**src/rtl/id_ex_stage_if.sv**
```systemverilog
// id_ex_stage_if: decode-stage bus bundle, covering the instruction, the register-file
// read ports and the ID/EX pipeline register outputs.
interface id_ex_stage_if #(
    parameter int WIDTH = 32,
    parameter int NREGS = 32
);
    logic [31:0]      ibus;
    logic             stall;
    logic             flush;
    logic [WIDTH-1:0] abus_in;
    logic [WIDTH-1:0] bbus_in;
    logic [NREGS-1:0] Aselect;
    logic [NREGS-1:0] Bselect;
    logic [WIDTH-1:0] a_ex;
    logic [WIDTH-1:0] b_ex;
    logic [WIDTH-1:0] imm_ex;
    logic             imm_sel_ex;
    logic [5:0]       op_ex;
    logic [NREGS-1:0] dsel_ex;
    logic             valid_ex;
    logic             raw_hazard;

    modport master (
        output ibus, stall, flush, abus_in, bbus_in,
        input  Aselect, Bselect, a_ex, b_ex, imm_ex, imm_sel_ex, op_ex, dsel_ex, valid_ex, raw_hazard
    );

    modport slave (
        input  ibus, stall, flush, abus_in, bbus_in,
        output Aselect, Bselect, a_ex, b_ex, imm_ex, imm_sel_ex, op_ex, dsel_ex, valid_ex, raw_hazard
    );
endinterface

```
**src/rtl/id_ex_stage.sv**
```systemverilog
// id_ex_stage: decodes the instruction into one-hot register-file selects and latches the
// operands into the ID/EX register, with stall, flush and a RAW check against the EX slot.
module id_ex_stage #(
    parameter int WIDTH = 32,
    parameter int NREGS = 32
) (
    input logic clk,
    input logic rst_n,
    id_ex_stage_if.slave bus
);
    localparam logic [NREGS-1:0] ONE = {{(NREGS-1){1'b0}}, 1'b1};

    logic [5:0]       opcode, funct;
    logic [4:0]       rs, rt, rd, dest;
    logic             r_type, imm_sel;
    logic [WIDTH-1:0] imm;
    logic [NREGS-1:0] asel, bsel, dsel;

    logic [WIDTH-1:0] a_d, a_q, b_d, b_q, imm_d, imm_q;
    logic             imm_sel_d, imm_sel_q, valid_d, valid_q;
    logic [5:0]       op_d, op_q;
    logic [NREGS-1:0] dsel_d, dsel_q;

    always_comb begin
        opcode  = bus.ibus[31:26];
        rs      = bus.ibus[25:21];
        rt      = bus.ibus[20:16];
        rd      = bus.ibus[15:11];
        funct   = bus.ibus[5:0];
        r_type  = opcode == 6'd0;
        dest    = r_type ? rd : rt;
        imm_sel = !r_type;
        imm     = {{(WIDTH-16){bus.ibus[15]}}, bus.ibus[15:0]};
        asel    = ONE << rs;
        bsel    = ONE << rt;
        dsel    = ONE << dest;
    end

    // Flush outranks stall: a flushed slot becomes a bubble even while the pipe is held.
    always_comb begin
        a_d       = bus.flush ? '0   : bus.stall ? a_q       : bus.abus_in;
        b_d       = bus.flush ? '0   : bus.stall ? b_q       : bus.bbus_in;
        imm_d     = bus.flush ? '0   : bus.stall ? imm_q     : imm;
        imm_sel_d = bus.flush ? 1'b0 : bus.stall ? imm_sel_q : imm_sel;
        op_d      = bus.flush ? 6'd0 : bus.stall ? op_q      : (r_type ? funct : opcode);
        dsel_d    = bus.flush ? ONE  : bus.stall ? dsel_q    : dsel;
        valid_d   = bus.flush ? 1'b0 : bus.stall ? valid_q   : 1'b1;
    end

    always_ff @(posedge clk or negedge rst_n) begin
        if (!rst_n) begin
            a_q       <= '0;
            b_q       <= '0;
            imm_q     <= '0;
            imm_sel_q <= 1'b0;
            op_q      <= 6'd0;
            dsel_q    <= ONE;
            valid_q   <= 1'b0;
        end else begin
            a_q       <= a_d;
            b_q       <= b_d;
            imm_q     <= imm_d;
            imm_sel_q <= imm_sel_d;
            op_q      <= op_d;
            dsel_q    <= dsel_d;
            valid_q   <= valid_d;
        end
    end

    assign bus.Aselect   = asel;
    assign bus.Bselect   = bsel;
    assign bus.a_ex      = a_q;
    assign bus.b_ex      = b_q;
    assign bus.imm_ex    = imm_q;
    assign bus.imm_sel_ex = imm_sel_q;
    assign bus.op_ex     = op_q;
    assign bus.dsel_ex   = dsel_q;
    assign bus.valid_ex  = valid_q;
    // I-type instructions only read through the A port; writes to r0 never create a dependence.
    assign bus.raw_hazard = valid_q & ~dsel_q[0] & (|(dsel_q & (asel | (imm_sel ? '0 : bsel))));
endmodule

```
**src/flat_wrapper.sv**
```systemverilog
// flat-port wrapper written by rule: the top's interface ports become plain ports
module id_ex_stage_flat 
#(
    parameter int WIDTH = 32,
    parameter int NREGS = 32
)
  (clk, rst_n, bus_ibus, bus_stall, bus_flush, bus_abus_in, bus_bbus_in, bus_Aselect, bus_Bselect, bus_a_ex, bus_b_ex, bus_imm_ex, bus_imm_sel_ex, bus_op_ex, bus_dsel_ex, bus_valid_ex, bus_raw_hazard);
  id_ex_stage_if #(.WIDTH(WIDTH), .NREGS(NREGS)) bus_i ();
  input logic clk;
  input logic rst_n;
  input wire logic [$bits(bus_i.ibus)-1:0] bus_ibus;
  input wire logic [$bits(bus_i.stall)-1:0] bus_stall;
  input wire logic [$bits(bus_i.flush)-1:0] bus_flush;
  input wire logic [$bits(bus_i.abus_in)-1:0] bus_abus_in;
  input wire logic [$bits(bus_i.bbus_in)-1:0] bus_bbus_in;
  output wire logic [$bits(bus_i.Aselect)-1:0] bus_Aselect;
  output wire logic [$bits(bus_i.Bselect)-1:0] bus_Bselect;
  output wire logic [$bits(bus_i.a_ex)-1:0] bus_a_ex;
  output wire logic [$bits(bus_i.b_ex)-1:0] bus_b_ex;
  output wire logic [$bits(bus_i.imm_ex)-1:0] bus_imm_ex;
  output wire logic [$bits(bus_i.imm_sel_ex)-1:0] bus_imm_sel_ex;
  output wire logic [$bits(bus_i.op_ex)-1:0] bus_op_ex;
  output wire logic [$bits(bus_i.dsel_ex)-1:0] bus_dsel_ex;
  output wire logic [$bits(bus_i.valid_ex)-1:0] bus_valid_ex;
  output wire logic [$bits(bus_i.raw_hazard)-1:0] bus_raw_hazard;
  assign bus_i.ibus = bus_ibus;
  assign bus_i.stall = bus_stall;
  assign bus_i.flush = bus_flush;
  assign bus_i.abus_in = bus_abus_in;
  assign bus_i.bbus_in = bus_bbus_in;
  assign bus_Aselect = bus_i.Aselect;
  assign bus_Bselect = bus_i.Bselect;
  assign bus_a_ex = bus_i.a_ex;
  assign bus_b_ex = bus_i.b_ex;
  assign bus_imm_ex = bus_i.imm_ex;
  assign bus_imm_sel_ex = bus_i.imm_sel_ex;
  assign bus_op_ex = bus_i.op_ex;
  assign bus_dsel_ex = bus_i.dsel_ex;
  assign bus_valid_ex = bus_i.valid_ex;
  assign bus_raw_hazard = bus_i.raw_hazard;
  id_ex_stage #(.WIDTH(WIDTH), .NREGS(NREGS)) u_core (.clk(clk), .rst_n(rst_n), .bus(bus_i));
endmodule
```
**config.mk**
```make
export PLATFORM = ihp-sg13g2
export DESIGN_NAME = id_ex_stage_flat
export DESIGN_NICKNAME = d
export VERILOG_FILES = /design/src/rtl/id_ex_stage_if.sv /design/src/rtl/id_ex_stage.sv /design/src/flat_wrapper.sv
export SDC_FILE = /design/constraint.sdc
export NUM_CORES = 1
export LEC_CHECK = 0
export ABC_AREA = 1
export BUFFER_PORTS_ARGS = -buffer_cell sg13g2_buf_2
export CAP_MARGIN = 15
export CELL_PAD_IN_SITES_DETAIL_PLACEMENT = 1
export CELL_PAD_IN_SITES_GLOBAL_PLACEMENT = 1
export CORE_UTILIZATION = 36
export DETAILED_ROUTE_END_ITERATION = 16
export GPL_TIMING_DRIVEN = 0
export PLACE_DENSITY = 0.9
export SYNTH_ARGS = -nofsm -noshare
export SYNTH_HDL_FRONTEND = slang
export SYNTH_SLANG_ARGS = --single-unit
```
**constraint.sdc**
```tcl
create_clock -name clk -period 1.1 [get_ports clk]
set_input_delay 0.055 -clock clk [delete_from_list [all_inputs] [get_ports clk]]
set_output_delay 0.055 -clock clk [all_outputs]
set_load 0.1 [all_outputs]
```
**ihp-sg13g2_excerpts/config.mk**
```make
# Some lines of ihp-sg13g2/config.mk
# A value set with ?= is a default, which the design's own settings replace.
export DONT_USE_CELLS += \
sg13g2_lgcp_1 \
sg13g2_sighold \
sg13g2_slgcp_1 \
sg13g2_dfrbp_2
export CORE_MARGIN ?= 17.5
export PLACE_DENSITY ?= 0.65
export MIN_ROUTING_LAYER    ?= Metal2
export MAX_ROUTING_LAYER    ?= Metal5
```
**ihp-sg13g2_excerpts/tech.lef**
```lef
# Some lines of ihp-sg13g2/lef/sg13g2_tech.lef
LAYER Metal1
  TYPE ROUTING ;
  DIRECTION HORIZONTAL ;
  PITCH 0.42 ;
  WIDTH 0.16 ;
END Metal1
LAYER Metal2
  TYPE ROUTING ;
  DIRECTION VERTICAL ;
  PITCH 0.48 ;
  WIDTH 0.20 ;
END Metal2
LAYER Metal3
  TYPE ROUTING ;
  DIRECTION HORIZONTAL ;
  PITCH 0.42 ;
  WIDTH 0.20 ;
END Metal3
LAYER Metal4
  TYPE ROUTING ;
  DIRECTION VERTICAL ;
  PITCH 0.48 ;
  WIDTH 0.20 ;
END Metal4
LAYER Metal5
  TYPE ROUTING ;
  DIRECTION HORIZONTAL ;
  PITCH 0.42 ;
  WIDTH 0.20 ;
END Metal5
# Some lines of ihp-sg13g2/lef/sg13g2_stdcell.lef
SITE CoreSite
  CLASS CORE ;
  SIZE 0.48 BY 3.78 ;
END CoreSite
```
**ihp-sg13g2_excerpts/setRC.tcl**
```tcl
# Some lines of ihp-sg13g2/setRC.tcl
# Resistance in kohm and capacitance in pF, per um of wire. Final timing uses extracted values instead.
set_layer_rc -layer Metal2 -resistance 2.53519E-03 -capacitance 1.69121E-04
set_layer_rc -layer Metal3 -resistance 1.54329E-03 -capacitance 1.82832E-04
set_layer_rc -layer Metal4 -resistance 6.31424E-04 -capacitance 1.66454E-04
set_layer_rc -layer Metal5 -resistance 6.84051E-04 -capacitance 8.57431E-05
set_wire_rc -signal -resistance 2.07259E-03 -capacitance 1.73072E-04
set_wire_rc -clock -resistance 2.48603E-03 -capacitance 1.44812E-04
```
**ihp-sg13g2_excerpts/cells.lib**
```liberty
/* An excerpt, not the whole library; the values are those that the flow read. It holds, for a
   selection of cell families, the type with the most total area after synthesis (run 1). It also
   covers part of the worst setup path after layout (run 1). Some of that path's arcs have their
   delay table, with only the index points near the path's slews and loads. The other tables are
   samples, cut to their first index points. Everything else is left out. */
/* ihp-sg13g2/lib/sg13g2_stdcell_typ_1p20V_25C.lib */
library (sg13g2_stdcell_typ_1p20V_25C) {
  delay_model : table_lookup;
  capacitive_load_unit (1,pf);
  leakage_power_unit : "1pW";
  time_unit : "1ns";
  voltage_unit : "1V";
  nom_temperature : 25;
  nom_voltage : 1.2;
  operating_conditions (sg13g2_stdcell_typ_1p20V_25C) {
    process : 1;
    temperature : 25;
    voltage : 1.2;
  }
  lu_table_template (TIMING_DELAY_7x7ds1) {
    variable_1 : input_net_transition;
    variable_2 : total_output_net_capacitance;
  }
  power_lut_template (passive_POWER_7x1ds1) {
    variable_1 : input_transition_time;
  }
  cell (sg13g2_a21oi_2) {
    area : 14.5152;
    pin (Y) {
      direction : "output";
      function : "!((A1*A2)+B1)";
      timing () {
        related_pin : "A1";
        timing_sense : negative_unate;
        timing_type : combinational;
        cell_rise (TIMING_DELAY_7x7ds1) {
          index_1 ("0.0186, 0.0966");
          index_2 ("0.001, 0.0468");
          values ( \
            "0.0426892, 0.17852", \
            "0.0672979, 0.210893" \
          );
        }
      }
    }
    pin (A1) {
      direction : "input";
      capacitance : 0.00581304;
    }
    pin (A2) {
      direction : "input";
      capacitance : 0.00608028;
    }
    pin (B1) {
      direction : "input";
      capacitance : 0.00564011;
    }
  }
  cell (sg13g2_buf_16) {
    area : 45.36;
    pin (X) {
      direction : "output";
      function : "A";
      timing () {
        related_pin : "A";
        timing_sense : positive_unate;
        timing_type : combinational;
        cell_rise (TIMING_DELAY_7x7ds1) {
          index_1 ("0.0186, 0.0966");
          index_2 ("0.001, 0.3744");
          values ( \
            "0.0559696, 0.129942", \
            "0.09361, 0.168776" \
          );
        }
      }
    }
    pin (A) {
      direction : "input";
      capacitance : 0.0170499;
    }
  }
  cell (sg13g2_dfrbpq_1) {
    area : 48.9888;
    cell_leakage_power : 510.516;
    pin (Q) {
      direction : "output";
      function : "IQ";
    }
    pin (CLK) {
      direction : "input";
      capacitance : 0.00276968;
      internal_power () {
        rise_power (passive_POWER_7x1ds1) {
          index_1 ("0.0186, 0.0966, 0.174");
          values ( \
            "0.0110468, 0.0106605, 0.0106869" \
          );
        }
      }
    }
    pin (D) {
      direction : "input";
      capacitance : 0.00141962;
    }
    pin (RESET_B) {
      direction : "input";
      capacitance : 0.00508666;
    }
    ff (IQ,IQN) {
      clear : "RESET_B'";
      clocked_on : "CLK";
      next_state : "D";
    }
  }
  cell (sg13g2_inv_1) {
    area : 5.4432;
    cell_leakage_power : 63.0032;
    pin (Y) {
      direction : "output";
      function : "!(A)";
    }
    pin (A) {
      direction : "input";
      capacitance : 0.00286745;
    }
  }
  cell (sg13g2_nand2_1) {
    area : 7.2576;
    cell_leakage_power : 81.2456;
    pin (Y) {
      direction : "output";
      function : "!(A*B)";
    }
    pin (A) {
      direction : "input";
      capacitance : 0.00288593;
    }
    pin (B) {
      direction : "input";
      capacitance : 0.00297812;
    }
  }
  cell (sg13g2_nand3_1) {
    area : 9.072;
    pin (Y) {
      direction : "output";
      function : "!(A*B*C)";
      timing () {
        related_pin : "A";
        timing_sense : negative_unate;
        timing_type : combinational;
        cell_fall (TIMING_DELAY_7x7ds1) {
          index_1 ("0.0186, 0.0966");
          index_2 ("0.001, 0.0234");
          values ( \
            "0.0439296, 0.180243", \
            "0.0694206, 0.217081" \
          );
        }
      }
    }
    pin (A) {
      direction : "input";
      capacitance : 0.00287977;
    }
    pin (B) {
      direction : "input";
      capacitance : 0.00300949;
    }
    pin (C) {
      direction : "input";
      capacitance : 0.00297917;
    }
  }
  cell (sg13g2_nor2_2) {
    area : 10.8864;
    pin (Y) {
      direction : "output";
      function : "!(A+B)";
      timing () {
        related_pin : "A";
        timing_sense : negative_unate;
        timing_type : combinational;
        cell_rise (TIMING_DELAY_7x7ds1) {
          index_1 ("0.0186, 0.0966");
          index_2 ("0.001, 0.0234");
          values ( \
            "0.0393946, 0.106203", \
            "0.0627281, 0.136898" \
          );
        }
      }
    }
    pin (A) {
      direction : "input";
      capacitance : 0.00580332;
    }
    pin (B) {
      direction : "input";
      capacitance : 0.00560432;
    }
  }
  cell (sg13g2_o21ai_1) {
    area : 9.072;
    cell_leakage_power : 126.64;
    pin (Y) {
      direction : "output";
      function : "!((A1+A2)*B1)";
    }
    pin (A1) {
      direction : "input";
      capacitance : 0.00337155;
    }
    pin (A2) {
      direction : "input";
      capacitance : 0.0033406;
    }
    pin (B1) {
      direction : "input";
      capacitance : 0.00320963;
    }
  }
}
```
# == After elaboration in Yosys (flattened, before gate mapping) ==
# Cells that the tools add are included.
# totals
ff_bits,136
inputBits,100
out_inout_bits,201
wordCells,36
# classes
eq_ne,1
n_shift,3
mux,17
n_bitwise,5
reduce_logical,3
# op_table
operator,count
$mux 32,9
$shl 1x5->32 const A,3
$and 32x32->32,1
$or 32x32->32,1
$reduce_or 32->1,1
$mux 6,3
$logic_not 6->1,1
$mux 5,1
$mux 1,4
$and 1x1->1,2
$ne 2x1->1 const B,1
$logic_not 1->1,1
$not 1->1,1

# == Logic depth before layout (Yosys ltp) ==
# Gate-level depths: netlist (run 1).
# logic_depth
depth_word,6
ltp_mapped,14
ltp_nobuf,12

# == Least setup slack after synthesis (run 1) ==
# OpenSTA, ideal clock, no wires.
# synth_timing
kind,input to output
startpoint,in bus_ibus[18]
endpoint,out bus_raw_hazard
arrival_time_ps,2313
required_time_ps,1045
path_slack_ps,-1268
cell_stages,12
path_buffers,1
cell_sequence,buf_8 inv_4 nand3_1 nor3_1 nand2_1 nand2_1 nand2_1 nand2_1 nor2_1 nand2_1 nor2_1 a21oi_1
# synth_between
elab_chain_len,6
# synth_lines
item,line_no,text
from (decl),flat_wrapper.sv:11,input wire logic [$bits(bus_i.ibus)-1:0] bus_ibus;
$shl 1x5->32,id_ex_stage.sv:35,bsel = ONE << rt;
named net bus_Bselect[3],flat_wrapper.sv:17,output wire logic [$bits(bus_i.Bselect)-1:0] bus_Bselect;
$mux 32,id_ex_stage.sv:80,assign bus.raw_hazard = valid_q & ~dsel_q[0] & (|(dsel_q & (asel | (imm_sel ? '0 : bsel))));
$or 32x32->32,id_ex_stage.sv:80,
$and 32x32->32,id_ex_stage.sv:80,
$reduce_or 32->1,id_ex_stage.sv:80,
$and 1x1->1,id_ex_stage.sv:80,
to (decl),flat_wrapper.sv:25,output wire logic [$bits(bus_i.raw_hazard)-1:0] bus_raw_hazard;
# The timed path passes the listed nets, and every way through them passes these cells.

# == Worst setup path in the final report (run 1) ==
# layout_timing
startpoint,in bus_ibus[28]
endpoint,out bus_raw_hazard
# layout_between
elab_chain_len,6
# layout_lines
item,line_no,text
$logic_not 6->1,id_ex_stage.sv:30,r_type = opcode == 6'd0;
$mux 32,id_ex_stage.sv:80,
$or 32x32->32,id_ex_stage.sv:80,
$and 32x32->32,id_ex_stage.sv:80,
$reduce_or 32->1,id_ex_stage.sv:80,
$and 1x1->1,id_ex_stage.sv:80,
# No other way between the ends.

# == Cells and area after synthesis (run 1), for the excerpt's cell types ==
# synth_cell_usage
lib_cell,count,total_area_um2
dfrbpq_1,120,5878.7
nand2_1,247,1792.6
o21ai_1,114,1034.2
inv_1,119,647.7
nand3_1,33,299.4
a21oi_2,4,58.1
buf_16,1,45.4
nor2_2,4,43.5
types not in the excerpt (15),182,1609.4
total,824,11408.9

# == Cell delays on the worst setup path of the routed design (run 1) ==
# With extracted wires. A load is pins plus wire; the timer also models wire resistance, so a delay can differ from the table's value at that load.
# layout_launch
kind,input to output
input_arrival_ns,0.0550
# layout_path_arcs
lib_cell,arc,edge_in_out,wire_delay_in_ns,input_slew_ns,fanout,load_pF,arc_delay_ns
buf_16,A -> X,fall -> fall,0.0008,0.0015,2,0.0166,0.0578
nor2_2,A -> Y,fall -> rise,0.0004,0.0185,1,0.0227,0.1038
nand2_2,B -> Y,rise -> fall,0.0007,0.1076,1,0.0113,0.0851
nor2b_2,A -> Y,fall -> rise,0.0002,0.0523,1,0.0153,0.0841
buf_8,A -> X,rise -> rise,0.0003,0.0825,4,0.0714,0.1140
buf_16,A -> X,rise -> rise,0.0010,0.0492,2,0.0371,0.0777
buf_16,A -> X,rise -> rise,0.0012,0.0242,5,0.0266,0.0637
nand3_1,A -> Y,rise -> fall,0.0006,0.0207,1,0.0221,0.1728
nand2_1,A -> Y,fall -> rise,0.0007,0.2290,1,0.0089,0.1024
nand2_2,A -> Y,rise -> fall,0.0001,0.0814,1,0.0066,0.0588
nand2_2,A -> Y,fall -> rise,0.0001,0.0422,1,0.0076,0.0366
nor2_2,B -> Y,rise -> fall,0.0001,0.0341,1,0.0062,0.0308
nand2_2,A -> Y,fall -> rise,0.0000,0.0263,1,0.0098,0.0354
nor2_2,B -> Y,rise -> fall,0.0001,0.0347,1,0.0182,0.0479
a21oi_2,A1 -> Y,fall -> rise,0.0007,0.0429,1,0.0108,0.0799
buf_8,A -> X,rise -> rise,0.0001,0.0748,1,0.1132,0.1251
# layout_capture
arrival_time_ns,1.3419
required_time_ns,1.0450
path_slack_ns,-0.2969

==> results of run 1 <==
==> final timing paths <==
| path | from | to | slack, ns | cells past startpoint |
|---|---|---|---|---|
| worst max-delay path | bus_ibus[28] | bus_raw_hazard | -0.30 | 16 |
| worst min-delay path | bus_flush | u_core.bus.valid_ex$_DFFE_PN0P_ | 0.02 | 3 |
| worst max register to register | u_core.bus.b_ex[28]$_DFFE_PN0P_ | u_core.bus.b_ex[28]$_DFFE_PN0P_ | 0.47 | 2 |
| worst min register to register | u_core.bus.imm_ex[11]$_DFFE_PN0P_ | u_core.bus.imm_ex[11]$_DFFE_PN0P_ | 0.29 | 2 |
| max in group asynchronous | rst_n | u_core.bus.a_ex[11]$_DFFE_PN0P_ | 0.22 | 5 |
| min in group asynchronous | rst_n | u_core.bus.dsel_ex[2]$_DFFE_PN0P_ | 0.10 | 2 |
==> placed cells by master (no fill, tap or decap), types with 19 or more instances in the layout <==
master | synthesis | layout
nand2_1 | 247 | 229
buf_1 | 35 | 78
nor2_2 | 4 | 22
buf_16 | 1 | 27
buf_8 | 6 | 48
nor2_1 | 58 | 40
o21ai_1 | 114 | 114
dfrbpq_1 | 120 | 119
dlygate4sd3_1 | 0 | 93
nor3_2 | 0 | 19
nand3_1 | 33 | 33
inv_1 | 119 | 125
buf_2 | 17 | 304
nand2_2 | 3 | 21
==> layout make-up <==
class	instances	area [sq um]	share of cell area, %
multi-input cells	516	4471	24.07
clock inverters	8	43.55	0.2345
repair buffers	457	5227	28.15
inverters	126	716.7	3.859
flip-flops and latches	120	5880	31.66
plain buffers	62	729.4	3.927
clock buffers	49	1504	8.099
==> sequential cells by signal (all words and copies together), names as in the netlist <==
name                   flops
u_core.bus.a_ex           32
u_core.bus.b_ex           32
u_core.bus.dsel_ex        32
u_core.bus.imm_ex         16
u_core.bus.op_ex           6
u_core.bus.imm_sel_ex      1
u_core.bus.valid_ex        1
==> metal layers <==
metal | GRT usage, % | vias to the layer above | part of all wire (%)
Metal5 | 0 | - | 0.15
Metal3 | 22.54 | 610 | 42
Metal2 | 38.69 | 4210 | 48
Metal4 | 2.104 | 12 | 10
Metal1 | - | 3672 | -
==> logic make-up after synthesis <==
family | Yosys count | synth area share, %
and+or+nand+nor | 389 | 26.37
buffers and inverters | 188 | 11.78
AOI/OAI and AO/OA | 127 | 10.32
DFF | 120 | 51.53
==> timing repair <==
| item | 4_1_cts | 5_1_grt |
|---|---|---|
| hold buffers | 97 | 0 |
| pin swaps | 15 | 12 |
| resized for setup | 66 | 48 |
| cloned | 0 | 0 |
| hold endpoints to repair | 88 | 0 |
| endpoints found under the setup margin | 98 | 91 |
| setup buffers | 8 | 2 |
==> critical path, delay by kind of cell <==
family	cells	cell delay, ns
buf+inv	5	0.44
simple gates	10	0.76
compound gates	1	0.08
==> metrics by stage <==
stage / std cells / util (%)
finish: 1338 / 60.14
global placement: 1117 / 46.11
floorplan: 824 / -
global route: 1338 / 60.14
detailed placement: 1179 / 47.57
CTS: 1340 / 59.43
==> power by group through the flow <==
| stage | sequential (mW) | clock, mW | combinational [mW] |
|---|---|---|---|
| global placement | 6.26 | 0 | 1.73 |
| finish | 6.25 | 6.34 | 2.25 |
| CTS | 6.21 | 6.15 | 2.13 |
| floorplan | 6.89 | 0 | 0.591 |
| detailed placement | 6.25 | 0 | 1.83 |
| global route | 6.25 | 6.55 | 2.32 |
==> out/results.tsv, run 1 <==
metric	value	unit
Slew headroom	87.25	%
Synth Register Bits	120	
post-synthesis sequential area ratio	51.53	%
port bufs	293	
Pwr per Cell Area	799.0	nW/um^2
Clk pwr share	42.8	%
vias in the first global route	8456	
pins over their fanout limit	1	
total wire length	54990	um
post-synthesis cell count	824	
post-layout min period	1.397	ns
Die W	213.0	um
Int Power	11.10	mW
Mapped Area	11410	sq um
most frequent cell after synthesis	nand2_1	
post-synth top area cell	dfrbpq_1	
drt wl/cell	41.10	um
layout cell share with drive strength beyond 1	35.58	%
net switching power	3.738	mW
Vias/cell	6.356	
Site Rows	46	
CTS tree	built	
initial core utilization	36.94	%
Detail Placement HPWL	33620	um
Tcrit/Tclk final	127.0	%
Leak	784.9	nW
Worst Path Arrival	1.34	ns
fin. max-slew vios	0	
RD Place Congestion	0.6284	
Max IR drop VDD	16240	uV
placed cell area	14690	sq um
CP cell instances	buf_16 > nor2_2 > nand2_2 > nor2b_2 > buf_8 > buf_16 > buf_16 > nand3_1 > nand2_1 > nand2_2 > nand2_2 > nor2_2 > nand2_2 > nor2_2 > a21oi_2 > buf_8	
TritonCTS buffer count	49	
Metal3 WL	22890	um
drt first pass iters	5	
total track usage	15.35	%
Hold WS	0.01520	ns
leading post-synthesis cells by cell area	dfrbpq_1, nand2_1, o21ai_1	
WL Metal2	26390	um
most frequent CP cell	nand2_2	
Finished Cell Area	18570	sq um
CTS clk-pin slew, worst paths	0.03	ns
post-synth top area share	51.53	%
worst path required time	1.04	ns
# DRC	0	
Setup crit start kind	input pin	
Clock Latency Late Sink	0.36	ns
Commonest cells post-synth	nand2_1, dfrbpq_1, inv_1	
RSZ-0062 raised after global routing	true	
clock root cell	buf_8	
status	complete, but fails checks	
Synth cell types	23	
worst slack, placed	-0.6989	ns
routed vias	8504	
Filler cells	2122	
global-route wire length before repair	75410	um
n_taps	0	
Hold WC Path Type	input pin to flop	
setup TNS	-0.2969	ns
# IOs	301	
slowest library cell on the worst path	nand3_1	
Syn. warnings	1	
Clock Path Buffers	3	
clk_skew	0	ns
H-tree depth	5	
Final Total Pwr	14.84	mW
DRT antenna net count	0	
top_reg_cell synth	dfrbpq_1	
Sw Share	25.19	%
number of diodes	0	
full die area	45380	sq um
CTS Sinks	120	
Core Region	30880	sq um
Comb pwr share	15.2	%
CP peak stage delay	0.17	ns
Critical Path Fanout Max	5	
Max-cap violations	0	
pin count of the biggest net entering global routing	17	
measured slew at the worst slew-check pin	0.3198	ns
setup ws final	-0.2969	ns
fmax	715.9	MHz
post-synthesis net count	924	
CP endpoint kind	output pin	
initial antenna violation count	0	
final hold vios	0	
sequential power share	42.1	%
total grt overflow	0	
Metal4 WL	5627	um
setup violators final	1	
Area Growth Syn to Fin	62.79	%
DRT iter0 DRCs	755	
kind of critical path	input pin to output pin	
violated checks	max-fanout violations, negative setup slack	
Syn Area/Cell	13.85	sq um
fin nets	1432	
DIE HEIGHT	213.0	um
(Power assumes the default switching activity.)
==> run 2, diff against run 1 <==
Settings changed: ABC_AREA 1 to unset, CORE_UTILIZATION 36 to 37, PLACE_DENSITY 0.9 to 0.91.
==> out/results.tsv, run 2 <==
metric	value	unit	change
fmax	642.8	MHz	-10%
Core Region	30800	sq um	-0.27%
measured slew at the worst slew-check pin	0.4600	ns	+0.1402 ns
Pwr per Cell Area	765.9	nW/um^2	-4.2%
CP endpoint kind	output pin		
global-route wire length before repair	75360	um	about the same
number of diodes	0		unchanged
Leak	753.3	nW	-4.0%
vias in the first global route	8601		+1.7%
worst path required time	1.04	ns	about the same
n_taps	0		unchanged
Synth cell types	28		+22%
CP cell instances	nand2b_1 > o21ai_1 > nand3_1 > a21oi_1 > nand3b_1 > o21ai_1 > a21oi_2 > buf_8		
status	complete, but fails checks		
post-synth top area share	50.38	%	-1.2 points
Detail Placement HPWL	33150	um	-1.4%
layout cell share with drive strength beyond 1	37.80	%	+2.2 points
Vias/cell	6.687		+5.2%
Syn. warnings	1		unchanged
clock root cell	buf_8		
post-layout min period	1.556	ns	+0.1589 ns
net switching power	3.673	mW	-1.7%
commonest non-fill, non-tap cells in the layout	buf_2, nand2_1, buf_1		
DRT antenna net count	0		unchanged
most frequent cell after synthesis	nand2_1		
CTS Sinks	120		unchanged
port bufs	290		-1.0%
Int Power	11.24	mW	+1.3%
RSZ-0062 raised after global routing	true		
total track usage	15.22	%	-0.14 points
Buf/Inv on CP	1		-4
Synth Register Bits	120		unchanged
routed vias	8880		+4.4%
total grt overflow	0		unchanged
most common cell after layout, fill and taps aside	buf_2		
initial antenna violation count	0		unchanged
post-synthesis net count	890		-3.7%
sequential power share	41.6	%	-0.5 points
Slew headroom	81.65	%	-5.6 points
setup violators final	4		+3
Sw Share	24.62	%	-0.56 points
CP peak stage delay	0.21	ns	+0.04 ns
critical path depth	8		-8
post-synthesis sequential area ratio	50.38	%	-1.2 points
Critical Path Fanout Max	4		-1
RD Place Congestion	0.6116		-2.7%
Hold WC Path Type	input pin to flop		
Worst Path Arrival	1.50	ns	+0.16 ns
Clock Path Buffers	3		unchanged
kind of critical path	flop to output pin		
Site Rows	46		unchanged
# IOs	301		unchanged
Mapped Area	11670	sq um	+2.3%
pin count of the biggest net entering global routing	17		unchanged
Max-cap violations	0		unchanged
drt first pass iters	4		-1
Max IR drop VDD	11980	uV	-26%
post-synthesis cell count	790		-4.1%
total wire length	55070	um	+0.14%
violated checks	max-fanout violations, negative setup slack		
Clock Latency Late Sink	0.36	ns	about the same
setup ws final	-0.4558	ns	-0.1589 ns
final core utilization	63.24	%	+3.1 points
clk_skew	0	ns	unchanged
most frequent CP cell	o21ai_1		
Setup crit start kind	flop		
Comb pwr share	16.0	%	+0.8 points
Syn Area/Cell	14.77	sq um	+6.7%
DIE HEIGHT	212.6	um	-0.20%
top_reg_cell synth	dfrbpq_1		
leading post-synthesis cells by cell area	dfrbpq_1, a21oi_1, nand2_1		
Clk pwr share	42.3	%	-0.5 points
DRT iter0 DRCs	896		+19%
Tcrit/Tclk final	141.4	%	+14 points
Commonest cells post-synth	nand2_1, dfrbpq_1, a21oi_1		
hold depth	4		+1
worst reg2reg path depth	2		unchanged
Hold WS	0.06081	ns	+0.04561 ns
full die area	45200	sq um	-0.39%
Final Total Pwr	14.92	mW	+0.52%
setup TNS	-0.4704	ns	-0.1735 ns
Area Growth Syn to Fin	66.90	%	
H-tree depth	5		unchanged
initial core utilization	37.89	%	+0.95 points
fin nets	1420		-0.84%
slowest library cell on the worst path	dfrbpq_2		
CP top delay family	compound AO/OA/AOI/OAI gates		
Die W	212.6	um	-0.20%
final hold vios	0		unchanged
pins over their fanout limit	1		unchanged
fin. max-slew vios	0		unchanged
post-synth top area cell	dfrbpq_1		
CTS tree	built		
drt wl/cell	41.47	um	+0.89%
CTS clk-pin slew, worst paths	0.02	ns	about the same
# DRC	0		unchanged
TritonCTS buffer count	49		unchanged
-- run 2: area by class of cell --
cell class | count | area (sq um)
timing repair buffer | 479 | 5775
fill | 1988 | 11320
multi-input combinational | 581 | 5441
clock buffer | 51 | 1519
sequential | 120 | 5908
inverter | 10 | 65.32
buffer | 79 | 725.8
clock inverter | 8 | 43.55
-- run 2: logic make-up (layout without fill, tap and decap cells) --
group                  after synthesis  count (layout)  share of synthesized area, %
multiplexers                         7               7                         1.430
AND/OR/NAND/NOR                    402             402                         28.64
AO/OA/AOI/OAI                      172             172                         13.76
flip-flops                         120             120                         50.38
buffers and inverters               89             627                         5.799
-- run 2: final timing paths --
check,slack [ns],from,end
max in group asynchronous,0.15,rst_n,u_core.bus.b_ex[0]$_DFFE_PN0P_
setup / recovery,-0.46,u_core.bus.dsel_ex[2]$_DFFE_PN0P_,bus_raw_hazard
hold / removal,0.06,bus_flush,u_core.bus.a_ex[8]$_DFFE_PN0P_
hold reg to reg,0.30,u_core.bus.a_ex[11]$_DFFE_PN0P_,u_core.bus.a_ex[11]$_DFFE_PN0P_
min in group asynchronous,0.30,rst_n,u_core.bus.b_ex[15]$_DFFE_PN0P_
setup reg to reg,0.44,u_core.bus.b_ex[3]$_DFFE_PN0P_,u_core.bus.b_ex[3]$_DFFE_PN0P_
-- run 2: worst register-to-register path, stage delays in order (launching register included) --
cell	delay, ns
dfrbpq_1	0.22
nand2_1	0.10
a21oi_1	0.17
-- run 2: per-layer routing --
layer   track usage, %  wire length (um)
Metal3           20.66             21720
Metal4           1.830              5668
Metal5               0                60
Metal2           40.79             27610
-- run 2: timing repair --
action / in CTS / in global routing
pin swaps: 10 / 8
hold buffers: 87 / 0
gates cloned: 0 / 0
hold endpoints to repair: 87 / 0
gates resized for setup: 110 / 67
setup endpoints to repair: 109 / 147
setup buffers: 10 / 11
-- run 2: metrics by stage --
stage / area (sq um) / worst slack (ns) / cells
after detailed placement: 15240 / -0.6277 / 1161
after global placement: 14650 / -0.7124 / 1080
after floorplan: 12020 / -0.2522 / 790
after CTS: 18960 / -0.4024 / 1317
final: 19480 / -0.4558 / 1328
after global routing: 19480 / -0.5524 / 1328
-- run 2: power groups by stage --
stage                     Combinational [mW]  Clock [mW]  Sequential [mW]
after floorplan                        0.711           0             6.81
after global placement                  1.81           0             6.24
after detailed placement                1.92           0             6.23
after CTS                               2.22        6.13             6.19
after global routing                    2.48        6.55             6.22
final                                   2.39        6.32             6.21
